--- src/rtl/memory_arbiter_if.sv ---
// Bundle of fetch, MEM-stage and memory-side signals shared by the arbiter and its environment.
// slave is the arbiter's view; master is the view of the core and memory around it.
interface memory_arbiter_if #(
    parameter int ADDR_WIDTH = 32,
    parameter int DATA_WIDTH = 32
);
    localparam int MASK_WIDTH = DATA_WIDTH / 8;

    logic                  instrRequest;
    logic [ADDR_WIDTH-1:0] instrAddress;
    logic [DATA_WIDTH-1:0] instrReadData;
    logic                  instrDone;
    logic                  isInstructionMemoryBlocked;

    logic                  dataRequest;
    logic                  dataWriteEnable;
    logic [ADDR_WIDTH-1:0] dataAddress;
    logic [DATA_WIDTH-1:0] dataWriteData;
    logic [MASK_WIDTH-1:0] dataWriteMask;
    logic [DATA_WIDTH-1:0] dataReadData;
    logic                  dataDone;
    logic                  isDataMemoryBlocked;

    logic                  memRequest;
    logic                  memWriteEnable;
    logic [ADDR_WIDTH-1:0] memAddress;
    logic [DATA_WIDTH-1:0] memWriteData;
    logic [MASK_WIDTH-1:0] memWriteMask;
    logic [DATA_WIDTH-1:0] memReadData;
    logic                  memReady;
    logic                  memTimeoutError;

    modport slave (
        input  instrRequest, instrAddress,
        output instrReadData, instrDone, isInstructionMemoryBlocked,
        input  dataRequest, dataWriteEnable, dataAddress, dataWriteData, dataWriteMask,
        output dataReadData, dataDone, isDataMemoryBlocked,
        output memRequest, memWriteEnable, memAddress, memWriteData, memWriteMask,
        input  memReadData, memReady,
        output memTimeoutError
    );

    modport master (
        output instrRequest, instrAddress,
        input  instrReadData, instrDone, isInstructionMemoryBlocked,
        output dataRequest, dataWriteEnable, dataAddress, dataWriteData, dataWriteMask,
        input  dataReadData, dataDone, isDataMemoryBlocked,
        input  memRequest, memWriteEnable, memAddress, memWriteData, memWriteMask,
        output memReadData, memReady,
        input  memTimeoutError
    );
endinterface

--- src/rtl/memory_arbiter.sv ---
// Shares one variable-latency memory port between instruction fetch and the MEM stage.
// Data has fixed priority; fetches whose PC moved on while in flight complete silently.
module memory_arbiter #(
    parameter int ADDR_WIDTH     = 32,
    parameter int DATA_WIDTH     = 32,
    parameter int TIMEOUT_CYCLES = 255
) (
    input logic             clk,
    input logic             reset,
    memory_arbiter_if.slave bus
);
    localparam int CNT_W = $clog2(TIMEOUT_CYCLES + 1);
    localparam logic [CNT_W-1:0] LAST_WAIT = CNT_W'(TIMEOUT_CYCLES - 1);

    typedef enum logic [1:0] {
        IDLE,
        BUSY_DATA,
        BUSY_INSTR,
        RESPOND
    } state_t;

    state_t           state;
    logic [CNT_W-1:0] waitCount;
    logic             timeoutNow;
    logic             instrStale;

    // Abort on the wait cycle that brings the counter up to TIMEOUT_CYCLES.
    assign timeoutNow = !bus.memReady && (waitCount == LAST_WAIT);
    assign instrStale = !bus.instrRequest || (bus.instrAddress != bus.memAddress);

    assign bus.isInstructionMemoryBlocked = bus.instrRequest && !bus.instrDone;
    assign bus.isDataMemoryBlocked        = bus.dataRequest && !bus.dataDone;

    always_ff @(posedge clk) begin
        if (reset) begin
            state               <= IDLE;
            waitCount           <= '0;
            bus.memRequest      <= 1'b0;
            bus.memWriteEnable  <= 1'b0;
            bus.memAddress      <= '0;
            bus.memWriteData    <= '0;
            bus.memWriteMask    <= '0;
            bus.instrReadData   <= '0;
            bus.dataReadData    <= '0;
            bus.instrDone       <= 1'b0;
            bus.dataDone        <= 1'b0;
            bus.memTimeoutError <= 1'b0;
        end else begin
            bus.instrDone <= 1'b0;
            bus.dataDone  <= 1'b0;
            case (state)
                IDLE: begin
                    waitCount <= '0;
                    if (bus.dataRequest) begin
                        bus.memRequest     <= 1'b1;
                        bus.memWriteEnable <= bus.dataWriteEnable;
                        bus.memAddress     <= bus.dataAddress;
                        bus.memWriteData   <= bus.dataWriteData;
                        bus.memWriteMask   <= bus.dataWriteMask;
                        state              <= BUSY_DATA;
                    end else if (bus.instrRequest) begin
                        bus.memRequest     <= 1'b1;
                        bus.memWriteEnable <= 1'b0;
                        bus.memAddress     <= bus.instrAddress;
                        bus.memWriteData   <= '0;
                        bus.memWriteMask   <= '0;
                        state              <= BUSY_INSTR;
                    end
                end

                BUSY_DATA: begin
                    if (!bus.memReady) waitCount <= waitCount + 1'b1;
                    if (bus.memReady || timeoutNow) begin
                        bus.memRequest   <= 1'b0;
                        bus.dataDone     <= 1'b1;
                        bus.dataReadData <= (bus.memReady && !bus.memWriteEnable) ? bus.memReadData : '0;
                        if (timeoutNow) bus.memTimeoutError <= 1'b1;
                        state <= RESPOND;
                    end
                end

                BUSY_INSTR: begin
                    if (!bus.memReady) waitCount <= waitCount + 1'b1;
                    if (bus.memReady || timeoutNow) begin
                        bus.memRequest <= 1'b0;
                        if (timeoutNow) bus.memTimeoutError <= 1'b1;
                        // A redirected or withdrawn fetch leaves instrReadData untouched.
                        if (!instrStale) begin
                            bus.instrDone     <= 1'b1;
                            bus.instrReadData <= bus.memReady ? bus.memReadData : '0;
                        end
                        state <= RESPOND;
                    end
                end

                RESPOND: begin
                    waitCount <= '0;
                    state     <= IDLE;
                end

                default: state <= IDLE;
            endcase
        end
    end
endmodule

--- src/flat_wrapper.sv ---
// flat-port wrapper written by rule: the top's interface ports become plain ports
module memory_arbiter_flat 
#(
    parameter int ADDR_WIDTH     = 32,
    parameter int DATA_WIDTH     = 32,
    parameter int TIMEOUT_CYCLES = 255
)
  (clk, reset, bus_instrRequest, bus_instrAddress, bus_instrReadData, bus_instrDone, bus_isInstructionMemoryBlocked, bus_dataRequest, bus_dataWriteEnable, bus_dataAddress, bus_dataWriteData, bus_dataWriteMask, bus_dataReadData, bus_dataDone, bus_isDataMemoryBlocked, bus_memRequest, bus_memWriteEnable, bus_memAddress, bus_memWriteData, bus_memWriteMask, bus_memReadData, bus_memReady, bus_memTimeoutError);
  memory_arbiter_if #(.ADDR_WIDTH(ADDR_WIDTH), .DATA_WIDTH(DATA_WIDTH)) bus_i ();
  input logic clk;
  input logic reset;
  input wire logic [$bits(bus_i.instrRequest)-1:0] bus_instrRequest;
  input wire logic [$bits(bus_i.instrAddress)-1:0] bus_instrAddress;
  output wire logic [$bits(bus_i.instrReadData)-1:0] bus_instrReadData;
  output wire logic [$bits(bus_i.instrDone)-1:0] bus_instrDone;
  output wire logic [$bits(bus_i.isInstructionMemoryBlocked)-1:0] bus_isInstructionMemoryBlocked;
  input wire logic [$bits(bus_i.dataRequest)-1:0] bus_dataRequest;
  input wire logic [$bits(bus_i.dataWriteEnable)-1:0] bus_dataWriteEnable;
  input wire logic [$bits(bus_i.dataAddress)-1:0] bus_dataAddress;
  input wire logic [$bits(bus_i.dataWriteData)-1:0] bus_dataWriteData;
  input wire logic [$bits(bus_i.dataWriteMask)-1:0] bus_dataWriteMask;
  output wire logic [$bits(bus_i.dataReadData)-1:0] bus_dataReadData;
  output wire logic [$bits(bus_i.dataDone)-1:0] bus_dataDone;
  output wire logic [$bits(bus_i.isDataMemoryBlocked)-1:0] bus_isDataMemoryBlocked;
  output wire logic [$bits(bus_i.memRequest)-1:0] bus_memRequest;
  output wire logic [$bits(bus_i.memWriteEnable)-1:0] bus_memWriteEnable;
  output wire logic [$bits(bus_i.memAddress)-1:0] bus_memAddress;
  output wire logic [$bits(bus_i.memWriteData)-1:0] bus_memWriteData;
  output wire logic [$bits(bus_i.memWriteMask)-1:0] bus_memWriteMask;
  input wire logic [$bits(bus_i.memReadData)-1:0] bus_memReadData;
  input wire logic [$bits(bus_i.memReady)-1:0] bus_memReady;
  output wire logic [$bits(bus_i.memTimeoutError)-1:0] bus_memTimeoutError;
  assign bus_i.instrRequest = bus_instrRequest;
  assign bus_i.instrAddress = bus_instrAddress;
  assign bus_instrReadData = bus_i.instrReadData;
  assign bus_instrDone = bus_i.instrDone;
  assign bus_isInstructionMemoryBlocked = bus_i.isInstructionMemoryBlocked;
  assign bus_i.dataRequest = bus_dataRequest;
  assign bus_i.dataWriteEnable = bus_dataWriteEnable;
  assign bus_i.dataAddress = bus_dataAddress;
  assign bus_i.dataWriteData = bus_dataWriteData;
  assign bus_i.dataWriteMask = bus_dataWriteMask;
  assign bus_dataReadData = bus_i.dataReadData;
  assign bus_dataDone = bus_i.dataDone;
  assign bus_isDataMemoryBlocked = bus_i.isDataMemoryBlocked;
  assign bus_memRequest = bus_i.memRequest;
  assign bus_memWriteEnable = bus_i.memWriteEnable;
  assign bus_memAddress = bus_i.memAddress;
  assign bus_memWriteData = bus_i.memWriteData;
  assign bus_memWriteMask = bus_i.memWriteMask;
  assign bus_i.memReadData = bus_memReadData;
  assign bus_i.memReady = bus_memReady;
  assign bus_memTimeoutError = bus_i.memTimeoutError;
  memory_arbiter #(.ADDR_WIDTH(ADDR_WIDTH), .DATA_WIDTH(DATA_WIDTH), .TIMEOUT_CYCLES(TIMEOUT_CYCLES)) u_core (.clk(clk), .reset(reset), .bus(bus_i));
endmodule
--- config.mk ---
export PLATFORM = asap7
export DESIGN_NAME = memory_arbiter_flat
export DESIGN_NICKNAME = d
export VERILOG_FILES = /design/src/rtl/memory_arbiter_if.sv /design/src/rtl/memory_arbiter.sv /design/src/flat_wrapper.sv
export SDC_FILE = /design/constraint.sdc
export NUM_CORES = 1
export LEC_CHECK = 0
export BUFFER_PORTS_ARGS = -buffer_cell BUFx4_ASAP7_75t_R
export CAP_MARGIN = 20
export CORE_MARGIN = 1.5
export CORE_UTILIZATION = 47
export CORNER = TC
export DETAILED_ROUTE_END_ITERATION = 8
export GPL_ROUTABILITY_DRIVEN = 0
export PLACE_DENSITY = 0.86
export SLEW_MARGIN = 20
export SYNTH_ARGS = -nofsm -noshare
export SYNTH_HDL_FRONTEND = slang
export SYNTH_SLANG_ARGS = --single-unit
--- constraint.sdc ---
# times in ps, capacitances in fF
create_clock -name clk -period 355 [get_ports clk]
set_clock_uncertainty 10 [all_clocks]
set_input_delay 106.5 -clock clk [delete_from_list [all_inputs] [get_ports clk]]
set_output_delay 106.5 -clock clk [all_outputs]
set_load 0.5 [all_outputs]
==> impl_summary.md, run 1 <==
Status
The run finished with clean final reports.

Setup path
The type of element launching the critical path is a flop. STA classifies the critical path endpoint as a flop. The worst endpoint required time is 414 ps.

The most critical setup path has its endpoint at u_core.bus.instrReadData[27]. The startpoint of the lowest-slack register-to-register path is u_core.bus.memAddress[31]. The startpoint-to-endpoint class of the critical path is flop to flop. The number of cells on the worst reg-to-reg path is 7. Tracing the worst setup path back leads to its startpoint at u_core.bus.memAddress[31]. In this run the critical register-to-register path is captured at u_core.bus.instrReadData[27]. Of all nets on the critical path, the largest fanout is 27.

The reg2reg setup slack is between 15 and 20 ps. STA puts the critical path data arrival time at a little under 400 ps.

Yosys
By count the netlist is led by 161 x INVx1_ASAP7_75t_R, 147 x DFFHQNx1_ASAP7_75t_R, 68 x OA21x2_ASAP7_75t_R. Yosys instantiated no cell more often than INVx1_ASAP7_75t_R. The post-synthesis register bit count is 147. Counting distinct cell types in the post-synthesis netlist gives 32. Summed over its instances, the top area cell type makes up between 40% and 50% of the synthesized netlist area. By area the synthesized netlist is led by DFFHQNx1_ASAP7_75t_R 40%, INVx1_ASAP7_75t_R 6.6%, OA21x2_ASAP7_75t_R 6.5%, AND2x2_ASAP7_75t_R 4.9%, AO22x1_ASAP7_75t_R 4.7%. For this run, the number of Yosys warnings is 1. Summing the sequential cell areas from Yosys gives between 40% and 50% of the chip area. After synthesis, the mean cell area works out to ~0.13 sq um.

The mapped netlist covers about 110 sq um. The post-synthesis cell type with the largest combined area is DFFHQNx1_ASAP7_75t_R. Synthesis produced a netlist whose cell count is around 840. The dominant synthesized flop cell is DFFHQNx1_ASAP7_75t_R. When the netlist entered floorplanning its net count stood at 980. The async set-or-reset flop fraction in the synthesized netlist is 0%.

Die
The floorplan has 55 rows. The y dimension of the die is 18.04 microns. The die is 18.04 microns wide. The initial utilization of the core area, before any placement, comes to between 40% and 50%. In this run the standard cell core region covers about 220 sq um.

The die covers around 330 sq um. 277 I/O pins were placed.

Finish
The area of combinational cells with multiple inputs is 50.72 sq um. The number of fillers in the final layout is approximately 1.1k. The fraction of layout instances using a drive strength above 1 is 47.65%. Summing all flip-flop and latch instances after layout gives around 43 sq um.

The synthesis-to-layout area growth is 34.75%. The final net count is 1252. The number of antenna diodes is 0.

Clock tree
Buffers added to address setup during post-CTS repair amount to 0. TritonCTS created 17 clock buffers. The number of gates resized after cts is 0. Counting along the longest clock path gives a buffer depth of 2. The clock net in this run drives a total of 147 sinks.

TritonCTS built the clock tree. The clock latency at the later pin of the worst-skew pair is about 86 ps. CTS placed an instance of BUFx4_ASAP7_75t_R at the clock tree root.

The clock-pin slew of the registers on the worst-case setup and hold paths is 18 ps. The count of hold-fix buffers inserted at cts is 0. The H-tree generated during clock tree synthesis spans 4 levels.

Power and ir drop
The internal portion of the total power is approximately 0.00097 W. In this run the power density over the cells is about 9200 nW/um^2. The static power due to leakage is between 100 and 150 nW.

In this run the power spent charging and discharging nets is roughly 0.00035 W. IR analysis of the VDD net gives a maximum drop of approximately 3.6 mV. The clock network is responsible for around two fifths of the overall power. Net switching is between 20% and 30% of the power.

The post-layout total power is approximately 0.0013 W. Of the total power, combinational logic draws between 10% and 20%. The share of total power dissipated in sequential elements is a little over two fifths.

Timing
The final critical path time including I/O delays and setup is between 300 and 400 ps. The final hold violation count is 0. The highest achievable clock rate is between 2 and 3 GHz.

The transition time of the tightest slew-check pin is between 90 and 100 ps. Measured against its own limit, the worst slew margin works out to a little over two thirds. The number of max-slew violations in the final report is 0. After layout, the worst path uses 95.29% of the clock period. Setup repair after global routing left no endpoint under its margin. The final worst setup slack is 16.71 ps. The post-route setup TNS is 0 ps.

The setup violation total in the final timing report is 0.

Global route
The total global-route track usage is around a tenth. The total congestion overflow after global routing is 0. The first global-routing pass estimated about 4100 microns of wire.

Entering global routing, the biggest net connects 54 pins. The via count of the first global-routing pass is roughly 8k.

Flow run
Max-cap violations in this run came to 0.

Worst hold path
In this run the worst hold path is classified as primary input to flop.

Detailed routing
Using the TritonRoute via totals, the vias-per-cell ratio works out to approximately 6.7. For this block, the routed nets add up to between 2000 and 3000 microns of wire. The first routing iteration left around 160 violations. The routed layout has a little over 8k vias. The average routed wire per standard cell is 2.144 microns. The number of nets still failing antenna checks after routing is 0.

After detailed routing, the number of remaining DRC violations is 0. The first detailed-routing pass took 4 iterations.

Place
Timing analysis after detailed placement gives a worst setup slack of -40.60 ps. The number of buffers inserted by port buffering is approximately 280. Detailed placement ended at an HPWL of ~2100 microns.
## area by class of cell
cell class | instances | share of cell area, %
sequential | 147 | 29.93
clock inverter | 11 | 1.446
clock buffer | 21 | 3.156
tap | 110 | 2.240
multi-input combinational | 470 | 35.42
timing repair buffer | 317 | 22.87
inverter | 161 | 4.938
## through the flow
stage          util [%]  cells  hold WS (ps)  cell area (sq um)
4_1_cts           64.24   1237         46.31              143.2
3_5_place_dp      61.28   1205         52.91              136.6
2_1_floorplan         -    842         48.62              106.3
5_1_grt           64.24   1237         44.55              143.2
3_3_place_gp      61.28   1205         52.91              136.6
6_report          64.24   1237         49.26              143.2
## cell usage in the layout, fill, tap and decap left out, types with 27 or more instances in the layout
| cell type | count |
|---|---|
| NOR2x1_ASAP7_75t_R | 37 |
| AND3x1_ASAP7_75t_R | 42 |
| INVx1_ASAP7_75t_R | 160 |
| OA211x2_ASAP7_75t_R | 33 |
| AND4x1_ASAP7_75t_R | 38 |
| AO22x1_ASAP7_75t_R | 38 |
| NAND2x1_ASAP7_75t_R | 39 |
| AND2x2_ASAP7_75t_R | 60 |
| BUFx3_ASAP7_75t_R | 27 |
| OA21x2_ASAP7_75t_R | 68 |
| AOI21x1_ASAP7_75t_R | 32 |
| DFFHQNx1_ASAP7_75t_R | 147 |
| BUFx4_ASAP7_75t_R | 277 |
## metal layers
| layer | track usage, % | vias to the layer above | routed length (microns) |
|---|---|---|---|
| M2 | 19.96 | 4228 | 944 |
| M7 | 0 | - | 0 |
| M1 | - | 3311 | - |
| M4 | 6.842 | 158 | 394 |
| M3 | 17.94 | 600 | 1155 |
| M5 | 3.415 | 2 | 157 |
| M6 | 0 | 0 | 0 |
## flip-flops by register name, summed over array words and instances (netlist names)
register / cells
u_core.state: 2
u_core.bus.memAddress: 32
u_core.bus.instrDone: 1
u_core.bus.dataReadData: 32
u_core.bus.instrReadData: 32
u_core.bus.memRequest: 1
u_core.bus.memWriteEnable: 1
u_core.bus.memWriteData: 32
u_core.bus.dataDone: 1
u_core.bus.memWriteMask: 4
u_core.waitCount: 8
u_core.bus.memTimeoutError: 1
## cells by family (layout without fill, tap and decap cells)
kind of cell    Yosys count  count (layout)  synth area share [%]
flops                   147             147                 40.33
xor+xnor                 20              20                 3.073
compound gates          222             222                 24.69
buf+inv                 225             510                 11.94
simple gates            228             228                 19.96
## how the worst min path moves through the flow
stage,start,end,slack [ps],cells past startpoint
4_1_cts,bus_memReady,u_core.waitCount[1],46,3
2_1_floorplan,u_core.bus.memAddress[19],u_core.bus.memAddress[19],49,1
3_5_place_dp,u_core.bus.memAddress[28],u_core.bus.memAddress[28],53,1
5_1_grt,bus_memReady,u_core.waitCount[1],45,3
3_3_place_gp,u_core.bus.memAddress[28],u_core.bus.memAddress[28],53,1
6_report,bus_memReady,u_core.waitCount[1],49,3
## power by group through the flow
stage | clock [W] | sequential (W) | combinational (W)
after global placement | 0 | 0.000569 | 0.000251
after detailed placement | 0 | 0.000569 | 0.000252
after global routing | 0.000533 | 0.000553 | 0.000264
after floorplan | 0 | 0.000566 | 0.000147
final | 0.000516 | 0.000553 | 0.000252
after CTS | 0.000519 | 0.000553 | 0.000253
## critical path, cell delays in order, from the launching register on
cell	delay, ps
DFFHQNx1_ASAP7_75t_R	65
XOR2x1_ASAP7_75t_R	32
AND4x1_ASAP7_75t_R	35
AND5x2_ASAP7_75t_R	34
AND5x2_ASAP7_75t_R	47
BUFx10_ASAP7_75t_R	32
AND4x1_ASAP7_75t_R	35
OA21x2_ASAP7_75t_R	22
(Power assumes the default switching activity.)
==> inputs of run 2 (changes only) <==
==> constraint.sdc (replaced) <==
# times in ps, capacitances in fF
create_clock -name clk -period 355 [get_ports clk]
set_clock_uncertainty 10 [all_clocks]
set_input_delay 71 -clock clk [delete_from_list [all_inputs] [get_ports clk]]
set_output_delay 71 -clock clk [all_outputs]
set_load 0.5 [all_outputs]
==> impl_summary.md, run 2 (synthesis gave the netlist of run 1 again) <==
Status
Status: completed (unchanged).

Timing
The transition time of the tightest slew-check pin is 128.3 ps (was 97.52 ps). The number of max-slew violations in the final report is 0 (unchanged). The final critical path time including I/O delays and setup is 334.4 ps (was 338.3 ps).

The normalized max-slew margin is 59.91% (was 69.52%). The setup violation total in the final timing report is 0 (unchanged). The final hold violation count is 0 (unchanged).

The highest achievable clock rate came to 2.991 GHz (was 2.956 GHz). The worst slack on hold paths is 20.42 ps (was 49.26 ps). The final worst setup slack is 20.65 ps (was 16.71 ps). Unrepaired setup endpoints after global routing: no (unchanged). The final critical-path share of the clock period is 94.18% (was 95.29%).

Global route
The M4 track utilization from global routing is 6.458% (was 6.842%). The total congestion overflow after global routing is 0 (unchanged). The pin count of the biggest net entering global routing came to 65 (was 54). The global routing usage on M2 is 19.97% (was 19.96%). The via count of the first global-routing pass is 7860 (was 8022). The most used routing layer is M2 (unchanged). The M3 track demand over resource came to 16.68% (was 17.94%). The first-pass GRT wire length is 4009 microns (was 4110 microns). The total global-route track usage is 9.514% (was 9.741%).

Clock tree
The library cell used as clock root buffer is BUFx4_ASAP7_75t_R (unchanged). The TritonCTS sink count is 147 (unchanged). The clock tree from TritonCTS is done (unchanged). The number of gates resized after cts is 0 (unchanged). The count of hold-fix buffers inserted at cts came to 0 (unchanged). The number of clock buffers inserted by TritonCTS is 17 (unchanged). The maximum buffer depth of the clock tree is 2 (unchanged). The H-tree depth reported by CTS was 4 (unchanged). The clock latency at the later pin of the worst-skew pair was 84 ps (was 86 ps). The post-CTS setup buffer count is 0 (unchanged). The clock-pin slew of the registers on the worst-case setup and hold paths is 20 ps (was 18 ps).

Detailed routing
The post-detailed-route DRC marker count is 0 (unchanged). The number of nets still failing antenna checks after routing is 0 (unchanged). The initial DRC count is 164 (was 159).

The average via count per standard cell is 6.720 (was 6.709). The total number of vias is 8218 (was 8299). The first-pass detailed-route iteration total came to 3 (was 4). The wire length after detailed routing is 2617 microns (was 2652 microns). The average routed wire per standard cell is 2.140 microns (was 2.144 microns).

Power and ir drop
The maximum ir drop on the vdd rail is 3.847 mV (was 3.584 mV). The power density over the cells was 9417 nW/um^2 (was 9219 nW/um^2). The static power due to leakage is 143.9 nW (was 146.4 nW).

Finish
The final instance area came to 141.7 sq um (was 143.2 sq um). The fraction of layout instances using a drive strength above 1 came to 46.99% (was 47.65%). The final net count came to 1238 (was 1252).

The number of fillers in the final layout is 1072 (was 1083). Commonest cells after routing, fill and taps aside: 277 x BUFx4_ASAP7_75t_R, 160 x INVx1_ASAP7_75t_R, 147 x DFFHQNx1_ASAP7_75t_R, 68 x OA21x2_ASAP7_75t_R, 60 x AND2x2_ASAP7_75t_R (unchanged). The number of antenna diodes is 0 (unchanged). The utilization of the core after routing is 63.58% (was 64.24%). The synthesis-to-layout area growth was 33.36% (was 34.75%). The most common cell after layout, fill and taps aside is BUFx4_ASAP7_75t_R (unchanged).

Place
The half-perimeter wire length of the detailed placement result is 2017 microns (was 2069 microns). The cell area after placement is 135.1 sq um (was 136.6 sq um). The number of buffers inserted by port buffering is 276 (unchanged).

The worst slack after detailed placement was -8.367 ps (was -40.60 ps).

Die
The y dimension of the die came to 18.04 microns (unchanged). The core region area is 222.9 sq um (unchanged). The effective utilization at floorplan is 47.67% (unchanged). The floorplan die width is 18.04 microns (unchanged). The number of primary I/O pins is 277 (unchanged). The overall die area is 325.3 sq um (unchanged).

The number of rows created at floorplan is 55 (unchanged).

Setup path
The worst endpoint required time came to 414 ps (about the same). The data arrival time of the critical path was 394 ps (was 397 ps). The startpoint-to-endpoint class of the critical path is flop to flop (unchanged). The type of element launching the critical path is a flop (unchanged). The type of destination of the critical path is a flop (unchanged). The maximum fanout count along the critical path was 36 (was 27).

Worst hold path
The type of the tightest min-delay check is primary input to flop (unchanged).

Flow run
The reported max-cap violation count is 0 (unchanged).
==> run 2: cell count changes in the layout (fill, tap and decap cells not counted), sizes merged <==
cell,before,now
BUF,338,324
CKINVDC,4,3
INV,168,169
==> run 2: metal layers <==
layer | vias up | routed length [microns]
M7 | - | 0
M6 | 0 | 0
M5 | 0 | 179
M4 | 158 | 393
M3 | 576 | 1105
M2 | 4202 | 938
M1 | 3282 | -
==> run 2: layout make-up <==
type	count	area [sq um]	share of cell area, %
sequential	147	42.87	30.24
clock buffer	21	4.797	3.384
tap	110	3.208	2.263
clock inverter	11	1.837	1.296
multi-input combinational	470	50.72	35.79
inverter	161	7.071	4.989
timing repair buffer	303	31.23	22.03
==> run 2: per-stage QoR <==
stage / power [W] / std cells / TNS (ps)
floorplan: 0.0007132 / 842 / 0
global placement: 0.0008166 / 1191 / -96.35
detailed placement: 0.0008183 / 1191 / -202.2
CTS: 0.001340 / 1223 / 0
global route: 0.001367 / 1223 / 0
finish: 0.001335 / 1223 / 0
==> run 2: worst paths after layout <==
kind,startpoint,to,slack [ps],depth (start not counted)
setup / recovery,u_core.bus.memAddress[20],u_core.bus.instrReadData[30],21,7
hold / removal,bus_memReadData[20],u_core.bus.dataReadData[20],20,3
hold reg to reg,u_core.bus.memAddress[19],u_core.bus.memAddress[19],54,1
setup reg to reg,u_core.bus.memAddress[20],u_core.bus.instrReadData[30],21,7
==> run 2: power by group <==
part | total, W | internal, W | switching [W]
logic | 0.000249 | 0.000147 | 0.000102
registers | 0.000553 | 0.000530 | 0.0000226
clock network | 0.000533 | 0.000307 | 0.000227
total | 0.00133 | 0.000983 | 0.000351
==> run 2: critical path, cell delays in order, from the launching register on <==
cell and delay [ps]:
DFFHQNx1_ASAP7_75t_R 62, XOR2x2_ASAP7_75t_R 39, AND4x1_ASAP7_75t_R 34, AND4x1_ASAP7_75t_R 35, AND5x2_ASAP7_75t_R 38, BUFx10_ASAP7_75t_R 34
AND4x1_ASAP7_75t_R 35, OA21x2_ASAP7_75t_R 22
==> inputs of run 3 (changes only) <==
CTS_BUF_LIST = BUFx16f_ASAP7_75t_R   (was default)
SETUP_SLACK_MARGIN = 30.0   (was default)
==> impl_summary.md, run 3 (synthesis gave the netlist of run 1 again) <==
Status
Status: completed (unchanged).

Clock tree
The clock latency at the later pin of the worst-skew pair is 60 ps (was 84 ps). The library cell used as clock root buffer is BUFx16f_ASAP7_75t_R (was BUFx4_ASAP7_75t_R). The number of clock buffers inserted by TritonCTS was 17 (unchanged). The maximum buffer depth of the clock tree came to 2 (unchanged). The clock-pin slew of the registers on the worst-case setup and hold paths was 13 ps (was 20 ps). The clock tree from TritonCTS is done (unchanged). The count of hold-fix buffers inserted at cts is 0 (unchanged). The TritonCTS sink count is 147 (unchanged). The H-tree depth reported by CTS was 4 (unchanged).

Place
The number of buffers inserted by port buffering was 276 (unchanged). The half-perimeter wire length of the detailed placement result is 2017 microns (unchanged). The placed instance count is 1191 (unchanged).

Die
The overall die area came to 325.3 sq um (unchanged). The core region area came to 222.9 sq um (unchanged). The number of rows created at floorplan is 55 (unchanged). The effective utilization at floorplan is 47.67% (unchanged). The y dimension of the die is 18.04 microns (unchanged). The number of primary I/O pins is 277 (unchanged). The floorplan die width was 18.04 microns (unchanged).

Setup path
The type of destination of the critical path is a flop (unchanged). The maximum fanout count along the critical path is 6 (was 36). The type of element launching the critical path is a flop (unchanged). The worst endpoint required time came to 390 ps (was 414 ps). The startpoint-to-endpoint class of the critical path is flop to flop (unchanged). The data arrival time of the critical path is 362 ps (was 394 ps).

Detailed routing
The average routed wire per standard cell is 2.144 microns (was 2.140 microns). The initial DRC count is 198 (was 164). The first-pass detailed-route iteration total is 4 (was 3).

The wire length after detailed routing came to 2691 microns (was 2617 microns). The total number of vias is 8469 (was 8218). The number of nets still failing antenna checks after routing is 0 (unchanged). The average via count per standard cell was 6.748 (was 6.720). The post-detailed-route DRC marker count is 0 (unchanged).

Finish
The synthesis-to-layout area growth is 38.73% (was 33.36%). Commonest cells after routing, fill and taps aside: 276 x BUFx4_ASAP7_75t_R, 160 x INVx1_ASAP7_75t_R, 147 x DFFHQNx1_ASAP7_75t_R, 68 x OA21x2_ASAP7_75t_R, 60 x AND2x2_ASAP7_75t_R (was 277 x BUFx4_ASAP7_75t_R, 160 x INVx1_ASAP7_75t_R, 147 x DFFHQNx1_ASAP7_75t_R, 68 x OA21x2_ASAP7_75t_R, 60 x AND2x2_ASAP7_75t_R). The number of fillers in the final layout is 1041 (was 1072). The utilization of the core after routing was 66.13% (was 63.58%). The register area is 42.87 sq um (unchanged).

The final net count is 1270 (was 1238). The number of antenna diodes is 0 (unchanged). The area of combinational cells with multiple inputs was 50.90 sq um (was 50.72 sq um).

The most common cell after layout, fill and taps aside is BUFx4_ASAP7_75t_R (unchanged). The fraction of layout instances using a drive strength above 1 was 48.56% (was 46.99%). The non-filler instance count after layout is 1255 (was 1223).

Timing
The final critical-path share of the clock period is 92.18% (was 94.18%). The setup violation total in the final timing report is 0 (unchanged). The transition time of the tightest slew-check pin was 140.6 ps (was 128.3 ps).

The post-route setup TNS was 0 ps (unchanged). The highest achievable clock rate is 3.056 GHz (was 2.991 GHz). The final critical path time including I/O delays and setup is 327.2 ps (was 334.4 ps). The number of max-slew violations in the final report is 0 (unchanged).

The final hold violation count is 0 (unchanged). The normalized max-slew margin is 56.08% (was 59.91%). Unrepaired setup endpoints after global routing: yes (was no).

Global route
The total global-route track usage is 9.582% (was 9.514%). The total congestion overflow after global routing is 0 (unchanged). The via count of the first global-routing pass was 7933 (was 7860).

The first-pass GRT wire length is 4041 microns (was 4009 microns). The pin count of the biggest net entering global routing was 65 (unchanged).

Power and ir drop
The post-layout total power is 0.001468 W (was 0.001335 W). The static power due to leakage was 156.4 nW (was 143.9 nW). The power density over the cells came to 9960 nW/um^2 (was 9417 nW/um^2). The maximum ir drop on the vdd rail is 4.851 mV (was 3.847 mV).

Worst hold path
The type of the tightest min-delay check is primary input to flop (unchanged).

Flow run
The reported max-cap violation count is 0 (unchanged).
## run 3: cell count changes in the layout (fill, tap and decap cells not counted), moves of 3 or more
cell,change
BUFx6f_ASAP7_75t_R,+4
BUFx3_ASAP7_75t_R,+22
BUFx24_ASAP7_75t_R,-3
BUFx10_ASAP7_75t_R,-17
BUFx16f_ASAP7_75t_R,+20
BUFx12f_ASAP7_75t_R,+5
## run 3: timing repair
| item | CTS | global route |
|---|---|---|
| setup endpoints to repair | 31 | 32 |
| pin swaps | 0 | 27 |
| setup buffers | 6 | 22 |
| resized for setup | 1 | 17 |
| cloned | 0 | 4 |
## run 3: stage by stage
step                      setup WS, ps  area (sq um)  hold WS (ps)
after floorplan                  37.07         106.3         48.62
after CTS                        28.11         144.0         42.42
after detailed placement        -8.367         135.1         52.20
after global placement          -4.833         135.1         51.80
after global routing             18.95         147.4         41.66
final                            27.77         147.4         44.63
## run 3: cell type report
class                   count  share of cell area [%]
multi-input cells         470                   34.52
repair buffers            335                   23.79
clock buffers              20                   4.351
flip-flops and latches    147                   29.07
well taps                 110                   2.176
inverters                 161                   4.796
clock inverters            12                   1.286
## run 3: worst paths after layout
check	startpoint	cells past startpoint	to	slack [ps]
max	u_core.waitCount[5]	8	u_core.bus.instrReadData[20]	28
max reg2reg	u_core.waitCount[5]	8	u_core.bus.instrReadData[20]	28
min	bus_dataWriteData[11]	3	u_core.bus.memWriteData[11]	45
min reg2reg	u_core.bus.memAddress[28]	1	u_core.bus.memAddress[28]	54
## run 3: worst max-delay path: stages (launching register included)
cell                  delay, ps
DFFHQNx1_ASAP7_75t_R         65
NOR2x1_ASAP7_75t_R           19
AND5x2_ASAP7_75t_R           45
OA21x2_ASAP7_75t_R           28
AND5x2_ASAP7_75t_R           48
BUFx6f_ASAP7_75t_R           24
BUFx12f_ASAP7_75t_R          18
AND4x1_ASAP7_75t_R           30
OA21x2_ASAP7_75t_R           24
## run 3: power breakdown
group | total [W] | internal [W] | switching [W] | leakage [nW]
combinational | 0.000255 | 0.000151 | 0.000104 | 112
clock | 0.000658 | 0.000406 | 0.000253 | 11.8
sequential | 0.000555 | 0.000534 | 0.0000216 | 32.6
## run 3: layer usage
layer | vias up | global-route usage, % | wire (microns)
M7 | - | 0 | 0
M6 | 0 | 0 | 0
M5 | 0 | 3.947 | 173
M4 | 149 | 6.686 | 401
M3 | 602 | 16.86 | 1150
M2 | 4372 | 20.11 | 965
M1 | 3346 | - | -
